==> src/rtl/led_target_generator.sv <==
// Reaction-game target generator: lights one pseudo-random LED per round, reports hit/miss.
// Optional macro SPEEDUP_EN shrinks the lit window every 4 completed rounds.
module led_target_generator #(
   parameter int unsigned NUM_LEDS   = 18,
   parameter int unsigned ON_CYCLES  = 25000000,
   parameter int unsigned GAP_CYCLES = 5000000,
   parameter int unsigned NUM_ROUNDS = 15,
   parameter logic [17:0] LFSR_SEED  = 18'h2B5A1
) (
   input  logic                clk,
   input  logic                reset,
   input  logic                start,
   input  logic [NUM_LEDS-1:0] switches,
   output logic [NUM_LEDS-1:0] leds,
   output logic [4:0]          target_idx,
   output logic [4:0]          round_num,
   output logic                hit_pulse,
   output logic                miss_pulse,
   output logic                busy,
   output logic                game_over
);

   localparam int unsigned MAX_CYC = (ON_CYCLES > GAP_CYCLES) ? ON_CYCLES : GAP_CYCLES;
   localparam int unsigned TW      = $clog2(MAX_CYC + 1);

   typedef enum logic [1:0] {IDLE, SHOW, GAP, DONE} state_t;

   state_t              r_state;
   logic [17:0]         r_lfsr;
   logic [TW-1:0]       r_timer;
   logic [4:0]          r_prev_idx;
   logic [NUM_LEDS-1:0] r_sw_meta;
   logic [NUM_LEDS-1:0] r_sw_s;
   logic [NUM_LEDS-1:0] r_sw_d;

   logic [NUM_LEDS-1:0] w_rise;
   logic                w_target_rise;
   logic [5:0]          w_v;
   logic [4:0]          w_fold;
   logic [4:0]          w_pick;
   logic [TW-1:0]       w_on_last;

   assign w_rise        = r_sw_s & ~r_sw_d;
   // leds is the one-hot target while in SHOW, so it doubles as the rise select mask
   assign w_target_rise = |(w_rise & leds);

   always_comb begin
      w_v    = {1'b0, r_lfsr[4:0]};
      w_fold = (w_v < 6'(NUM_LEDS)) ? r_lfsr[4:0] : 5'(w_v - 6'(NUM_LEDS));
      w_pick = w_fold;
      if (w_fold == r_prev_idx)
         w_pick = (r_prev_idx == 5'(NUM_LEDS - 1)) ? '0 : r_prev_idx + 5'd1;
   end

`ifdef SPEEDUP_EN
   logic [TW-1:0] w_window;
   logic [31:0]   w_shift;

   always_comb begin
      w_shift   = ON_CYCLES >> round_num[4:2];
      w_window  = (w_shift == '0) ? TW'(1) : TW'(w_shift);
      w_on_last = w_window - TW'(1);
   end
`else
   assign w_on_last = TW'(ON_CYCLES - 1);
`endif

   always_ff @(posedge clk or posedge reset) begin
      if (reset) begin
         r_state    <= IDLE;
         r_lfsr     <= LFSR_SEED;
         r_timer    <= '0;
         r_prev_idx <= '0;
         r_sw_meta  <= '0;
         r_sw_s     <= '0;
         r_sw_d     <= '0;
         leds       <= '0;
         target_idx <= '0;
         round_num  <= '0;
         hit_pulse  <= 1'b0;
         miss_pulse <= 1'b0;
         busy       <= 1'b0;
         game_over  <= 1'b0;
      end else begin
         r_lfsr     <= {r_lfsr[16:0], r_lfsr[17] ^ r_lfsr[10]};
         r_sw_meta  <= switches;
         r_sw_s     <= r_sw_meta;
         r_sw_d     <= r_sw_s;
         hit_pulse  <= 1'b0;
         miss_pulse <= 1'b0;

         case (r_state)
            IDLE, DONE: begin
               if (start) begin
                  round_num  <= '0;
                  target_idx <= w_pick;
                  leds       <= NUM_LEDS'(1) << w_pick;
                  r_timer    <= '0;
                  busy       <= 1'b1;
                  game_over  <= 1'b0;
                  r_state    <= SHOW;
               end
            end

            SHOW: begin
               if (w_target_rise || (r_timer == w_on_last)) begin
                  // a hit on the final cycle of the window takes priority over the timeout
                  hit_pulse  <= w_target_rise;
                  miss_pulse <= ~w_target_rise;
                  leds       <= '0;
                  r_timer    <= '0;
                  round_num  <= round_num + 5'd1;
                  r_prev_idx <= target_idx;
                  r_state    <= GAP;
               end else begin
                  r_timer <= r_timer + TW'(1);
               end
            end

            GAP: begin
               if (r_timer == TW'(GAP_CYCLES - 1)) begin
                  if (round_num == 5'(NUM_ROUNDS)) begin
                     busy      <= 1'b0;
                     game_over <= 1'b1;
                     r_state   <= DONE;
                  end else begin
                     target_idx <= w_pick;
                     leds       <= NUM_LEDS'(1) << w_pick;
                     r_timer    <= '0;
                     r_state    <= SHOW;
                  end
               end else begin
                  r_timer <= r_timer + TW'(1);
               end
            end

            default: r_state <= IDLE;
         endcase
      end
   end

endmodule

==> config.mk <==
export PLATFORM = asap7
export DESIGN_NAME = led_target_generator
export DESIGN_NICKNAME = d
export VERILOG_FILES = /design/src/rtl/led_target_generator.sv
export SDC_FILE = /design/constraint.sdc
export NUM_CORES = 1
export LEC_CHECK = 0
export BUFFER_PORTS_ARGS = -buffer_cell BUFx2_ASAP7_75t_R
export CORE_AREA = 1 1 16.9 17.1
export CORNER = BC
export CTS_BUF_LIST = BUFx16f_ASAP7_75t_R
export DETAILED_ROUTE_END_ITERATION = 16
export DIE_AREA = 0 0 17.9 18.1
export GPL_TIMING_DRIVEN = 0
export MAX_ROUTING_LAYER = M5
export SYNTH_ARGS = -nofsm -noshare
export SYNTH_HDL_FRONTEND = slang
export SYNTH_SLANG_ARGS = --single-unit
==> constraint.sdc <==
# times in ps, capacitances in fF
create_clock -name clk -period 400 [get_ports clk]
set_input_delay 80 -clock clk [delete_from_list [all_inputs] [get_ports clk]]
set_output_delay 80 -clock clk [all_outputs]
set_load 5 [all_outputs]
After elaboration in Yosys (flattened, before gate mapping):

Index checks and enable logic that the tools add are counted.

* $add $sub $neg: 4
* multipliers: 0
* div/mod/pow operators: 0
* order comparisons: 1
* eq/ne operators: 14
* shifts and indexed selects: 1
* multiplexer cells: 37
* bitwise gates (word level): 5
* reductions and logical operators: 13

Operators with widths (number)
* two-way mux 25 bit: 4
* case mux 25 bit (3 select lines): 1
* two-way mux 18 bit: 4
* case mux 18 bit (3 select lines): 1
* two-way mux 5 bit: 8
* AND 18 bit: 2
* adder 25 x 1 -> 25 bit (second input constant): 1
* equality test 25 x 23 -> 1 bit (second input constant): 1
* equality test 25 bit (second input constant): 1
* case mux 5 bit (2 select lines): 2
* inverter 18 bit: 1
* OR reduction 18 bit: 1
* << shifter 1 x 5 -> 18 bit (first input constant): 1
* AND reduction 4 bit: 3
* adder 5 x 1 -> 5 bit (second input constant): 2
* two-way mux 1 bit: 10
* inequality test 2 bit (second input constant): 5
* two-way mux 2 bit: 4
* case mux 2 bit (3 select lines): 1
* AND reduction 3 bit: 2
* equality test 5 x 4 -> 1 bit (second input constant): 1
* equality test 5 bit: 1
* equality test 5 bit (second input constant): 1
* < comparator 5 bit (second input constant): 1
* other kinds (12): 16

* register bits: 136
* bits in latches: 0
* bits in writable memories: 0
* memory bits (read-only): 0
* input bits: 21
* output and inout port bits: 32
* logic and storage cells: 89
* memories: 0

Longest topological paths before layout:

Gate-level depths: netlist (run 1).

* depth in word-level cells: 8
* mapped depth: 10
* gate-level depth less buffers: 7

Worst setup path after synthesis (run 1):

No wires, ideal clock.

* kind: register -> register
* start point: register r_timer[0]
* end point: register r_timer[24]
* setup time: 14.6 ps
* arrival: 260.3 ps
* required time: 385.4 ps
* path slack: 125.2 ps
* cell stages (with the launch flop): 8
* clock period less this slack: 274.8 ps
* cell sequence: DFFASRHQNx1 -> OR4x1 -> OR4x1 -> OR4x2 -> OR4x2 -> OR3x1 -> XOR2x2 -> AND2x4

* cells in the longest elaborated chain, start to end: 4
* elaborated cells between the ends (all ways): 9
* classes of those cells: 1 x add/sub; 3 x eq/ne; 3 x mux; 2 x reduce/logical

RTL lines
* from (decl): RTL line 30 `logic [TW-1:0] r_timer;`
* from (signal assigned): RTL line 116 `r_timer <= r_timer + TW'(1);`
* from (signal assigned): RTL line 133 `r_timer <= r_timer + TW'(1);`
* branches (longest 4 deep; another with adder 25 x 1 -> 25 bit)

Several ways; the timed one is not identified.
A chain may end at the register's enable or synchronous reset.

Worst setup path after layout (run 1):

Ends and elaborated chain as after synthesis.

==> results of run 1 <==
## routing by layer
metal / vias up / routed length [um] / global-route usage (%)
M1: 2046 / - / -
M6: 0 / 0 / -
M4: 48 / 95 / 2.17
M7: - / 0 / -
M3: 225 / 773 / 12.1
M2: 3127 / 624 / 13.8
M5: 0 / 39 / 1.49
## state kept, by name, indices dropped and copies added, names as in the netlist
| signal | flops |
|---|---|
| game_over | 1 |
| r_timer | 25 |
| r_prev_idx | 5 |
| r_lfsr | 18 |
| r_sw_s | 18 |
| miss_pulse | 1 |
| r_sw_meta | 18 |
| hit_pulse | 1 |
| round_num | 5 |
| leds | 18 |
| busy | 1 |
| r_state | 2 |
| target_idx | 5 |
| r_sw_d | 18 |
## Yosys cell counts (12+ instances only)
library cell | instances | area, sq um
DFFASRHQNx1 | 136 | 51.6
INVx1 | 108 | 4.72
AND3x1 | 21 | 1.84
AND2x2 | 20 | 1.75
OA21x2 | 19 | 1.94
NAND2x1 | 18 | 1.57
OAI22x1 | 18 | 2.62
OR3x1 | 18 | 1.57
AO21x1 | 15 | 1.31
BUFx2 | 15 | 1.09
OAI21x1 | 15 | 1.75
OR4x1 | 12 | 1.22
## worst max-delay path, delay by kind of cell, from the launching register on
family,cells,cell delay (ps)
flip-flops,1,54
AND/OR/NAND/NOR,6,194
XOR/XNOR,1,27
## power by group
part | internal (mW) | switching [mW]
logic | 0.216 | 0.339
clock network | 0.408 | 0.256
registers | 0.428 | 0.0400
total | 1.05 | 0.636
## cell usage in the layout, fill, tap and decap left out, drive strengths merged, types with 4 or more instances in the layout
cell type  count
OR5            7
OR3           20
AND2          21
OA33           4
DFFASRHQN    136
OA211         10
AND4           8
AO21          15
AND3          21
NAND3          4
AO33           5
OR4           14
XNOR2          4
OR2           10
OA21          19
TIEHI        136
NAND2         18
NOR2          11
AOI21          6
INV          125
XOR2          10
OAI21         15
OAI22         18
BUF           92
## cell families after synthesis
| logic type | after synthesis |
|---|---|
| flip-flops | 136 |
| XOR/XNOR | 14 |
| AO/OA/AOI/OAI | 106 |
| other | 1 |
| AND/OR/NAND/NOR | 140 |
| buffers and inverters | 131 |
## metrics by stage
stage               area [sq um]  setup slack, ps  std cells  hold WS, ps  power, mW
floorplan                   92.8              125        663         30.8      0.943
global placement             100             62.7        833         31.0       1.03
detailed placement           101              113        836         31.1       1.03
CTS                          108              110        868         26.9       1.70
global route                 108              105        868         28.8       1.74
finish                       108              109        868         27.2       1.69
## worst max-delay path by stage
stage,from,endpoint,slack [ps]
finish,r_timer[0],r_timer[24],109
global route,r_timer[0],r_timer[24],105
CTS,r_timer[0],r_timer[24],110
detailed placement,r_timer[0],r_timer[24],113
global placement,reset,r_lfsr[0],63
floorplan,r_timer[0],r_timer[24],125
## final cells by class
cell class	count	area share [%]
flip-flops and latches	136	47.8
well taps	118	3.19
clock buffers	17	5.05
tie cells	136	5.51
repair buffers	55	4.40
plain buffers	20	1.53
multi-input cells	260	26.7
clock inverters	15	1.35
inverters	111	4.56
==> results.json, run 1 <==
{
  "outcome": "finished, final reports clean",
  "setup.worst_path.end_class": "flop",
  "synth_comb_area_leader": "simple AND/OR/NAND/NOR gates",
  "insertion_delay_ps": 47,
  "r2r-start": "r_timer[0]",
  "syn-instance-count": 528,
  "finalSetupViolCount": 0,
  "clock-root-buffer": "BUFx16f",
  "dr_total_vias": 5446,
  "drtAntennaViolNets": 0,
  "max_cap_viol_count": 0,
  "dr.first_iter.drc_count": 222,
  "clock-skew-final_ps": 6.31,
  "final_core_util_pct": 42.8,
  "post_drt_wl_per_cell_um": 1.76,
  "critical_path.slowest_cell": "DFFASRHQNx1",
  "chipHeight_um": 18.1,
  "place.detailed.hpwl_um": 1100,
  "tightestPinTransition_ps": 117,
  "yosys.area_share.adder_pct": 0,
  "type_of_the_tightest_min_delay_check": "flop to flop",
  "critical_path_arrival_ps": 323,
  "design.core.area_sq_um": 252,
  "maximum_cell_stage_delay_along_the_critical_path_ps": 54,
  "power_per_cell_area_mw_per_mm2": 15600,
  "worst-setup-path-type": "flop to flop",
  "fillers": 1297,
  "synth-xor-area-share_pct": 2.58,
  "synth.lib_cells_used.distinct": 41,
  "final-hold-violation-count": 0,
  "timing.hold.worst_endpoint": "r_sw_s[1]",
  "multi_input_comb_area_sq_um": 28.8,
  "synth.ff_latch_count": 136,
  "drt_pre_antenna_iters": 4,
  "cp_data_required_time_ps": 431,
  "regArea_sq_um": 51.6,
  "syn2layout_area_growth_pct": 24.2,
  "post_synth_and_or_nand_nor_area_fraction_pct": 15.6,
  "die-width_um": 17.9,
  "grt_pass1_wl_um": 2520,
  "rows": 59,
  "io_pins": 53,
  "timing.final.crit_share_pct": 72.9,
  "tritoncts": "done",
  "leakage_component_of_the_power_nw": 49.3,
  "cts.path.max_buffers": 2,
  "syn-cell-area_sq_um": 86.9,
  "gp_routability_congestion": 0.600,
  "cts_max_level": 4,
  "gr-usage-all-layers_pct": 7.85,
  "slew_headroom_pct": 63.4,
  "max-vdd-ir-drop_v": 0.00838,
  "postRouteWirelength_um": 1530,
  "start_kind": "flop",
  "ys_dominant_reg_cell": "DFFASRHQNx1",
  "grt_setup_unrepaired": "no",
  "reg2reg_to": "r_timer[24]",
  "avgViaCountPerCell": 6.27,
  "critical_path.cell_chain": "OR4x1, OR4x1, OR4x2, OR4x2, OR3x1, XOR2x2, AND2x4",
  "layout-drive-gt1-share_pct": 27.1,
  "r2r.worst_path.cells": 7,
  "crit_fanout": 6,
  "ys_seq_area_share_pct": 59.3,
  "setup_total_negative_slack_ps": 0,
  "cts_buffers": 17,
  "drc_viols": 0,
  "rrSetupSlack_ps": 109,
  "syn-mean-instance-area_sq_um": 0.165,
  "fin_crit_ps": 291,
  "final-max-slew-violation-count": 0,
  "synth-compound-area-share_pct": 14.9,
  "ctsHoldBuffers": 0,
  "grt_remaining_overflow": 0,
  "die_area_sq_um": 324,
  "post_cts_resized": 0,
  "nNetsFinal": 758,
  "antenna_cells": 0,
  "fmax_mhz": 3430,
  "clk_transition_reported_paths_ps": 10,
  "first_global_vias": 5080,
  "port_buffers": 52,
  "min_from": "r_sw_meta[1]",
  "worst_hold_path.num_cells": 1,
  "pin_count_of_the_biggest_net_entering_global_routing": 55,
  "cts_setup_buffers": 0,
  "clock-sinks": 136,
  "start_util_pct": 34.5,
  "yosysWarnings": 1,
  "async_flop_share_pct": 100
}
(Power assumes the default switching activity.)
==> run 2: changes to the inputs <==
Clock period 400 ps to 237 ps, I/O delays scaled along.
==> run 2 against run 1 <==
Compared with the run above:
- the run now ends with setup timing unresolved
- combinational power up 130%
- register-to-register slack got worse by 130 ps
- clock power increased by 73%
- cell area grew 8.4%
- critical path type unchanged
==> results.json, run 2 (same netlist as run 1, synthesis figures left out) <==
{
  "fin_crit_ps": 260,
  "avgViaCountPerCell": 6.19,
  "clock-skew-final_ps": 7.55,
  "clock-root-buffer": "BUFx16f",
  "design.core.area_sq_um": 252,
  "m2Wirelength_um": 638,
  "layout.cell_area.non_filler_sq_um": 117,
  "cp_data_required_time_ps": 270,
  "type_of_the_tightest_min_delay_check": "input pin to flop",
  "cts_max_level": 4,
  "setup.worst_path.end_class": "flop",
  "start_util_pct": 34.5,
  "final_core_util_pct": 46.4,
  "timing.hold.worst_endpoint": "r_sw_meta[17]",
  "setup_ws_ps": -23.0,
  "drt_pre_antenna_iters": 4,
  "max-vdd-ir-drop_v": 0.0119,
  "reg2reg_to": "r_timer[24]",
  "maxUsedRoutingLayer": "M5",
  "gr-usage-all-layers_pct": 8.11,
  "register_with_the_most_flip_flops": "r_timer",
  "clock-sinks": 136,
  "rows": 59,
  "tritoncts": "done",
  "grt_pass1_wl_um": 2600,
  "die-width_um": 17.9,
  "leakage_component_of_the_power_nw": 59.5,
  "dr_total_vias": 5815,
  "drtAntennaViolNets": 0,
  "clk_transition_reported_paths_ps": 11,
  "largest_register_ff_count": 25,
  "grt_remaining_overflow": 0,
  "port_buffers": 52,
  "timing.final.crit_share_pct": 110,
  "fmax_mhz": 3850,
  "drc_viols": 0,
  "antenna_cells": 0,
  "report.power.total_mw": 3.19,
  "outcome": "finished with violations",
  "finalSetupViolCount": 32,
  "die_area_sq_um": 324,
  "gp_routability_congestion": 0.601,
  "final-max-slew-violation-count": 0,
  "r2r-start": "r_timer[0]",
  "first_global_vias": 5397,
  "max_cap_viol_count": 0,
  "r2r.worst_path.cells": 7,
  "cts.path.max_buffers": 2,
  "io_pins": 53,
  "min_from": "switches[17]",
  "cts_buffers": 17,
  "power_per_cell_area_mw_per_mm2": 27300,
  "chipHeight_um": 18.1,
  "wl_m3_um": 855,
  "placedInstanceArea_sq_um": 101,
  "layout-drive-gt1-share_pct": 36.3,
  "critical_path_arrival_ps": 293,
  "final-hold-violation-count": 0,
  "worst_hold_path.num_cells": 1,
  "fillers": 1211,
  "start_kind": "flop",
  "insertion_delay_ps": 49,
  "place.detailed.hpwl_um": 1100,
  "worst-setup-path-type": "flop to flop",
  "violated_checks": "setup timing",
  "dr.first_iter.drc_count": 192,
  "m4RoutedLength_um": 92,
  "syn2layout_area_growth_pct": 34.6,
  "crit_fanout": 4,
  "post_drt_wl_per_cell_um": 1.73,
  "final_cell_mix": "DFFASRHQNx1 (136), TIEHIx1 (136), INVx1 (95)",
  "rrSetupSlack_ps": -23,
  "worst_slack_on_hold_paths_ps": 3.10,
  "tightestPinTransition_ps": 86.2,
  "pin_count_of_the_biggest_net_entering_global_routing": 60,
  "slew_headroom_pct": 73.0,
  "grt_setup_unrepaired": "yes",
  "postRouteWirelength_um": 1620,
  "nNetsFinal": 830
}
-- run 2: cell types whose count changed in the layout (fill, tap and decap cells not counted), sizes merged --
cell,delta
BUF,+72
CKINVDC,+3
INV,-3
-- run 2: worst max-delay path: stages (launching register included) --
cell	delay, ps
DFFASRHQNx1	43
OR4x1	31
OR4x1	36
OR4x2	37
OR4x2	32
OR3x1	24
XOR2x2	26
AND2x4	13
-- run 2: how the worst max path moves through the flow --
| stage | start | end | slack (ps) | depth (start not counted) |
|---|---|---|---|---|
| 2_1_floorplan | r_timer[0] | r_timer[24] | -36 | 7 |
| 3_3_place_gp | reset | r_lfsr[5] | -68 | 2 |
| 3_5_place_dp | r_timer[0] | r_timer[24] | -49 | 7 |
| 4_1_cts | r_timer[1] | r_timer[24] | -21 | 7 |
| 5_1_grt | r_timer[0] | r_timer[24] | -28 | 7 |
| 6_report | r_timer[0] | r_timer[24] | -23 | 7 |
-- run 2: timing repair --
item,4_1_cts,5_1_grt
cloned,2,1
endpoints found under the setup margin,48,53
gates resized for setup,22,19
hold buffers,17,0
pin swaps,34,20
setup buffers,35,23
hold endpoints to repair,17,0
-- run 2: layout make-up --
class | count | area [sq um] | area share, %
flip-flops and latches | 136 | 51.6 | 44.1
multi-input cells | 260 | 29.9 | 25.5
repair buffers | 132 | 11.6 | 9.96
tie cells | 136 | 5.95 | 5.08
clock buffers | 17 | 5.45 | 4.66
inverters | 111 | 5.12 | 4.37
well taps | 118 | 3.44 | 2.94
clock inverters | 15 | 2.26 | 1.93
plain buffers | 15 | 1.72 | 1.47
-- run 2: per-layer routing --
layer	vias up	global-route usage, %
M7	-	-
M6	0	-
M5	0	1.61
M4	45	1.96
M3	225	13.1
M2	3359	13.7
M1	2186	-
-- run 2: metrics by stage --
stage	std cells	worst slack, ps	setup TNS (ps)
4_1_cts	918	-20.9	-240
5_1_grt	940	-28.3	-464
6_report	940	-23.0	-253
3_3_place_gp	833	-68.2	-1432
2_1_floorplan	663	-35.7	-131
3_5_place_dp	835	-49.4	-860
-- run 2: where the power goes --
part | internal, mW | switching [mW] | leakage (nW)
registers | 0.721 | 0.0596 | 14.8
logic | 0.594 | 0.665 | 38.0
clock network | 0.698 | 0.454 | 6.63
==> run 3: changes to the inputs <==
==> constraint.sdc (replaced) <==
# times in ps, capacitances in fF
create_clock -name clk -period 237 [get_ports clk]
set_input_delay 35.55 -clock clk [delete_from_list [all_inputs] [get_ports clk]]
set_output_delay 35.55 -clock clk [all_outputs]
set_load 5 [all_outputs]
==> run 3 against run 2 <==
Compared with the run above:
- utilization grew 0.52 points
- hold slack gained 0.28 ps
- combinational power is essentially flat
- via count grew 1.1%
- first-iteration DRC count shrank 9.4%
- sequential power is essentially flat
- the flow still finishes with violations (setup timing)
- fmax grew 0.37%
- sequential cell count is the same
- cell area grew 1.1%
- sequential share of layout area shrank 0.49 points
==> results.json, run 3 (same netlist as run 1, synthesis figures left out) <==
{
  "setup.worst_path.end_class": "flop",
  "fmax_mhz": 3860,
  "finalSetupViolCount": 32,
  "final-hold-violation-count": 0,
  "crit_fanout": 4,
  "gp_routability_congestion": 0.601,
  "gr-usage-all-layers_pct": 8.16,
  "insertion_delay_ps": 49,
  "setup_total_negative_slack_ps": -247,
  "port_buffers": 52,
  "dr.first_iter.drc_count": 174,
  "start_kind": "flop",
  "r2r.worst_path.cells": 7,
  "drc_viols": 0,
  "largest_register_ff_count": 25,
  "critical_path.slowest_cell": "DFFASRHQNx1",
  "die-width_um": 17.9,
  "worst-setup-path-type": "flop to flop",
  "worstSetupEndpoint": "r_timer[24]",
  "drt_pre_antenna_iters": 4,
  "nNetsFinal": 848,
  "design.core.area_sq_um": 252,
  "maximum_cell_stage_delay_along_the_critical_path_ps": 43,
  "first_global_vias": 5459,
  "leakage_component_of_the_power_nw": 60.3,
  "grt_setup_unrepaired": "yes",
  "tightestPinTransition_ps": 87.7,
  "power_per_cell_area_mw_per_mm2": 27000,
  "critical_path_arrival_ps": 293,
  "critical_path.cell_chain": "OR4x1, OR4x1, OR4x2, OR4x2, OR3x1, XOR2x2, AND2x4",
  "worst_setup_path_startpoint": "r_timer[0]",
  "type_of_the_tightest_min_delay_check": "input pin to flop",
  "postRouteWirelength_um": 1630,
  "slew_headroom_pct": 72.6,
  "wl_m3_um": 857,
  "timing.final.crit_share_pct": 109,
  "layout-drive-gt1-share_pct": 37.6,
  "clk_transition_reported_paths_ps": 11,
  "cp_data_required_time_ps": 271,
  "setup_ws_ps": -22.1,
  "critical_path_buf_inv_count": 0,
  "max_cap_viol_count": 0,
  "clock-sinks": 136,
  "dr_total_vias": 5877,
  "register_with_the_most_flip_flops": "r_timer",
  "grt_remaining_overflow": 0,
  "final_cell_mix": "DFFASRHQNx1 (136), TIEHIx1 (136), INVx1 (95)",
  "antenna_cells": 0,
  "die_area_sq_um": 324,
  "m2Wirelength_um": 645,
  "path_depth": 7,
  "clock-root-buffer": "BUFx16f",
  "clock-skew-final_ps": 7.83,
  "cts_max_level": 4,
  "cts_buffers": 17,
  "r2r-start": "r_timer[0]",
  "rrSetupSlack_ps": -22,
  "pin_count_of_the_biggest_net_entering_global_routing": 60,
  "chipHeight_um": 18.1,
  "tritoncts": "done",
  "post_drt_wl_per_cell_um": 1.70,
  "reg2reg_to": "r_timer[24]",
  "fin_crit_ps": 259,
  "outcome": "finished with violations",
  "cts.path.max_buffers": 2,
  "rows": 59,
  "max-vdd-ir-drop_v": 0.0119,
  "drtAntennaViolNets": 0,
  "worst_slack_on_hold_paths_ps": 3.38,
  "path_delay_family": "simple AND/OR/NAND/NOR gates",
  "start_util_pct": 34.5,
  "syn2layout_area_growth_pct": 36.1,
  "io_pins": 53,
  "violated_checks": "setup timing",
  "place.detailed.hpwl_um": 1100,
  "m4RoutedLength_um": 87,
  "final-max-slew-violation-count": 0,
  "avgViaCountPerCell": 6.13,
  "grt_pass1_wl_um": 2620
}
## run 3: cell types whose count changed in the layout (fill, tap and decap cells not counted)
cell	previous run	this run
BUFx2	75	93
## run 3: repair_timing
item | in CTS | in global routing
setup endpoints to repair | 48 | 53
resized for setup | 22 | 19
setup buffers | 35 | 23
cloned | 2 | 1
hold buffers | 35 | 0
pin swaps | 34 | 20
endpoints found under the hold margin | 18 | 0
## run 3: routing by layer
metal / global-route usage (%) / share of wire [%]
M4: 1.98 / 5.3
M2: 13.8 / 40
M3: 13.2 / 53
M6: - / 0
M7: - / 0
M5: 1.62 / 2.4
## run 3: how the worst min path moves through the flow
stage / endpoint / cells after the start / from / slack (ps)
after global routing: r_sw_meta[17] / 2 / switches[17] / 1
final: r_sw_meta[17] / 2 / switches[17] / 3
after CTS: r_sw_meta[17] / 2 / switches[17] / 0.3
after global placement: r_sw_s[14] / 1 / r_sw_meta[14] / 31
after floorplan: r_sw_meta[0] / 0 / switches[0] / 26
after detailed placement: r_sw_s[9] / 1 / r_sw_meta[9] / 31
## run 3: where the power goes
group	switching (mW)	internal, mW	total (mW)	leakage [nW]
logic	0.666	0.599	1.26	38.8
registers	0.0597	0.721	0.780	14.8
clock network	0.453	0.698	1.15	6.63
## run 3: final cells by class
type	count	area (sq um)
plain buffers	15	1.72
clock buffers	17	5.45
clock inverters	15	2.26
fillers	1213	134
inverters	111	5.12
multi-input cells	260	29.9
flip-flops and latches	136	51.6
well taps	118	3.44
tie cells	136	5.95
repair buffers	150	13.0
## run 3: worst reg2reg max path: stages (launching register included)
cell and delay (ps):
DFFASRHQNx1 43, OR4x1 32, OR4x1 36, OR4x2 37
OR4x2 33, OR3x1 25, XOR2x2 26, AND2x4 13
## run 3: through the flow
step / util, % / power [mW] / instances / setup WS [ps] / cell area (sq um)
6_report: 46.9 / 3.20 / 958 / -22.1 / 118
5_1_grt: 46.9 / 3.30 / 958 / -28.3 / 118
4_1_cts: 45.9 / 3.07 / 936 / -20.9 / 116
3_5_place_dp: 40.2 / 1.79 / 835 / -49.4 / 101
3_3_place_gp: 40.0 / 1.79 / 833 / -56.4 / 101
2_1_floorplan: - / 1.64 / 663 / -35.7 / 93.5
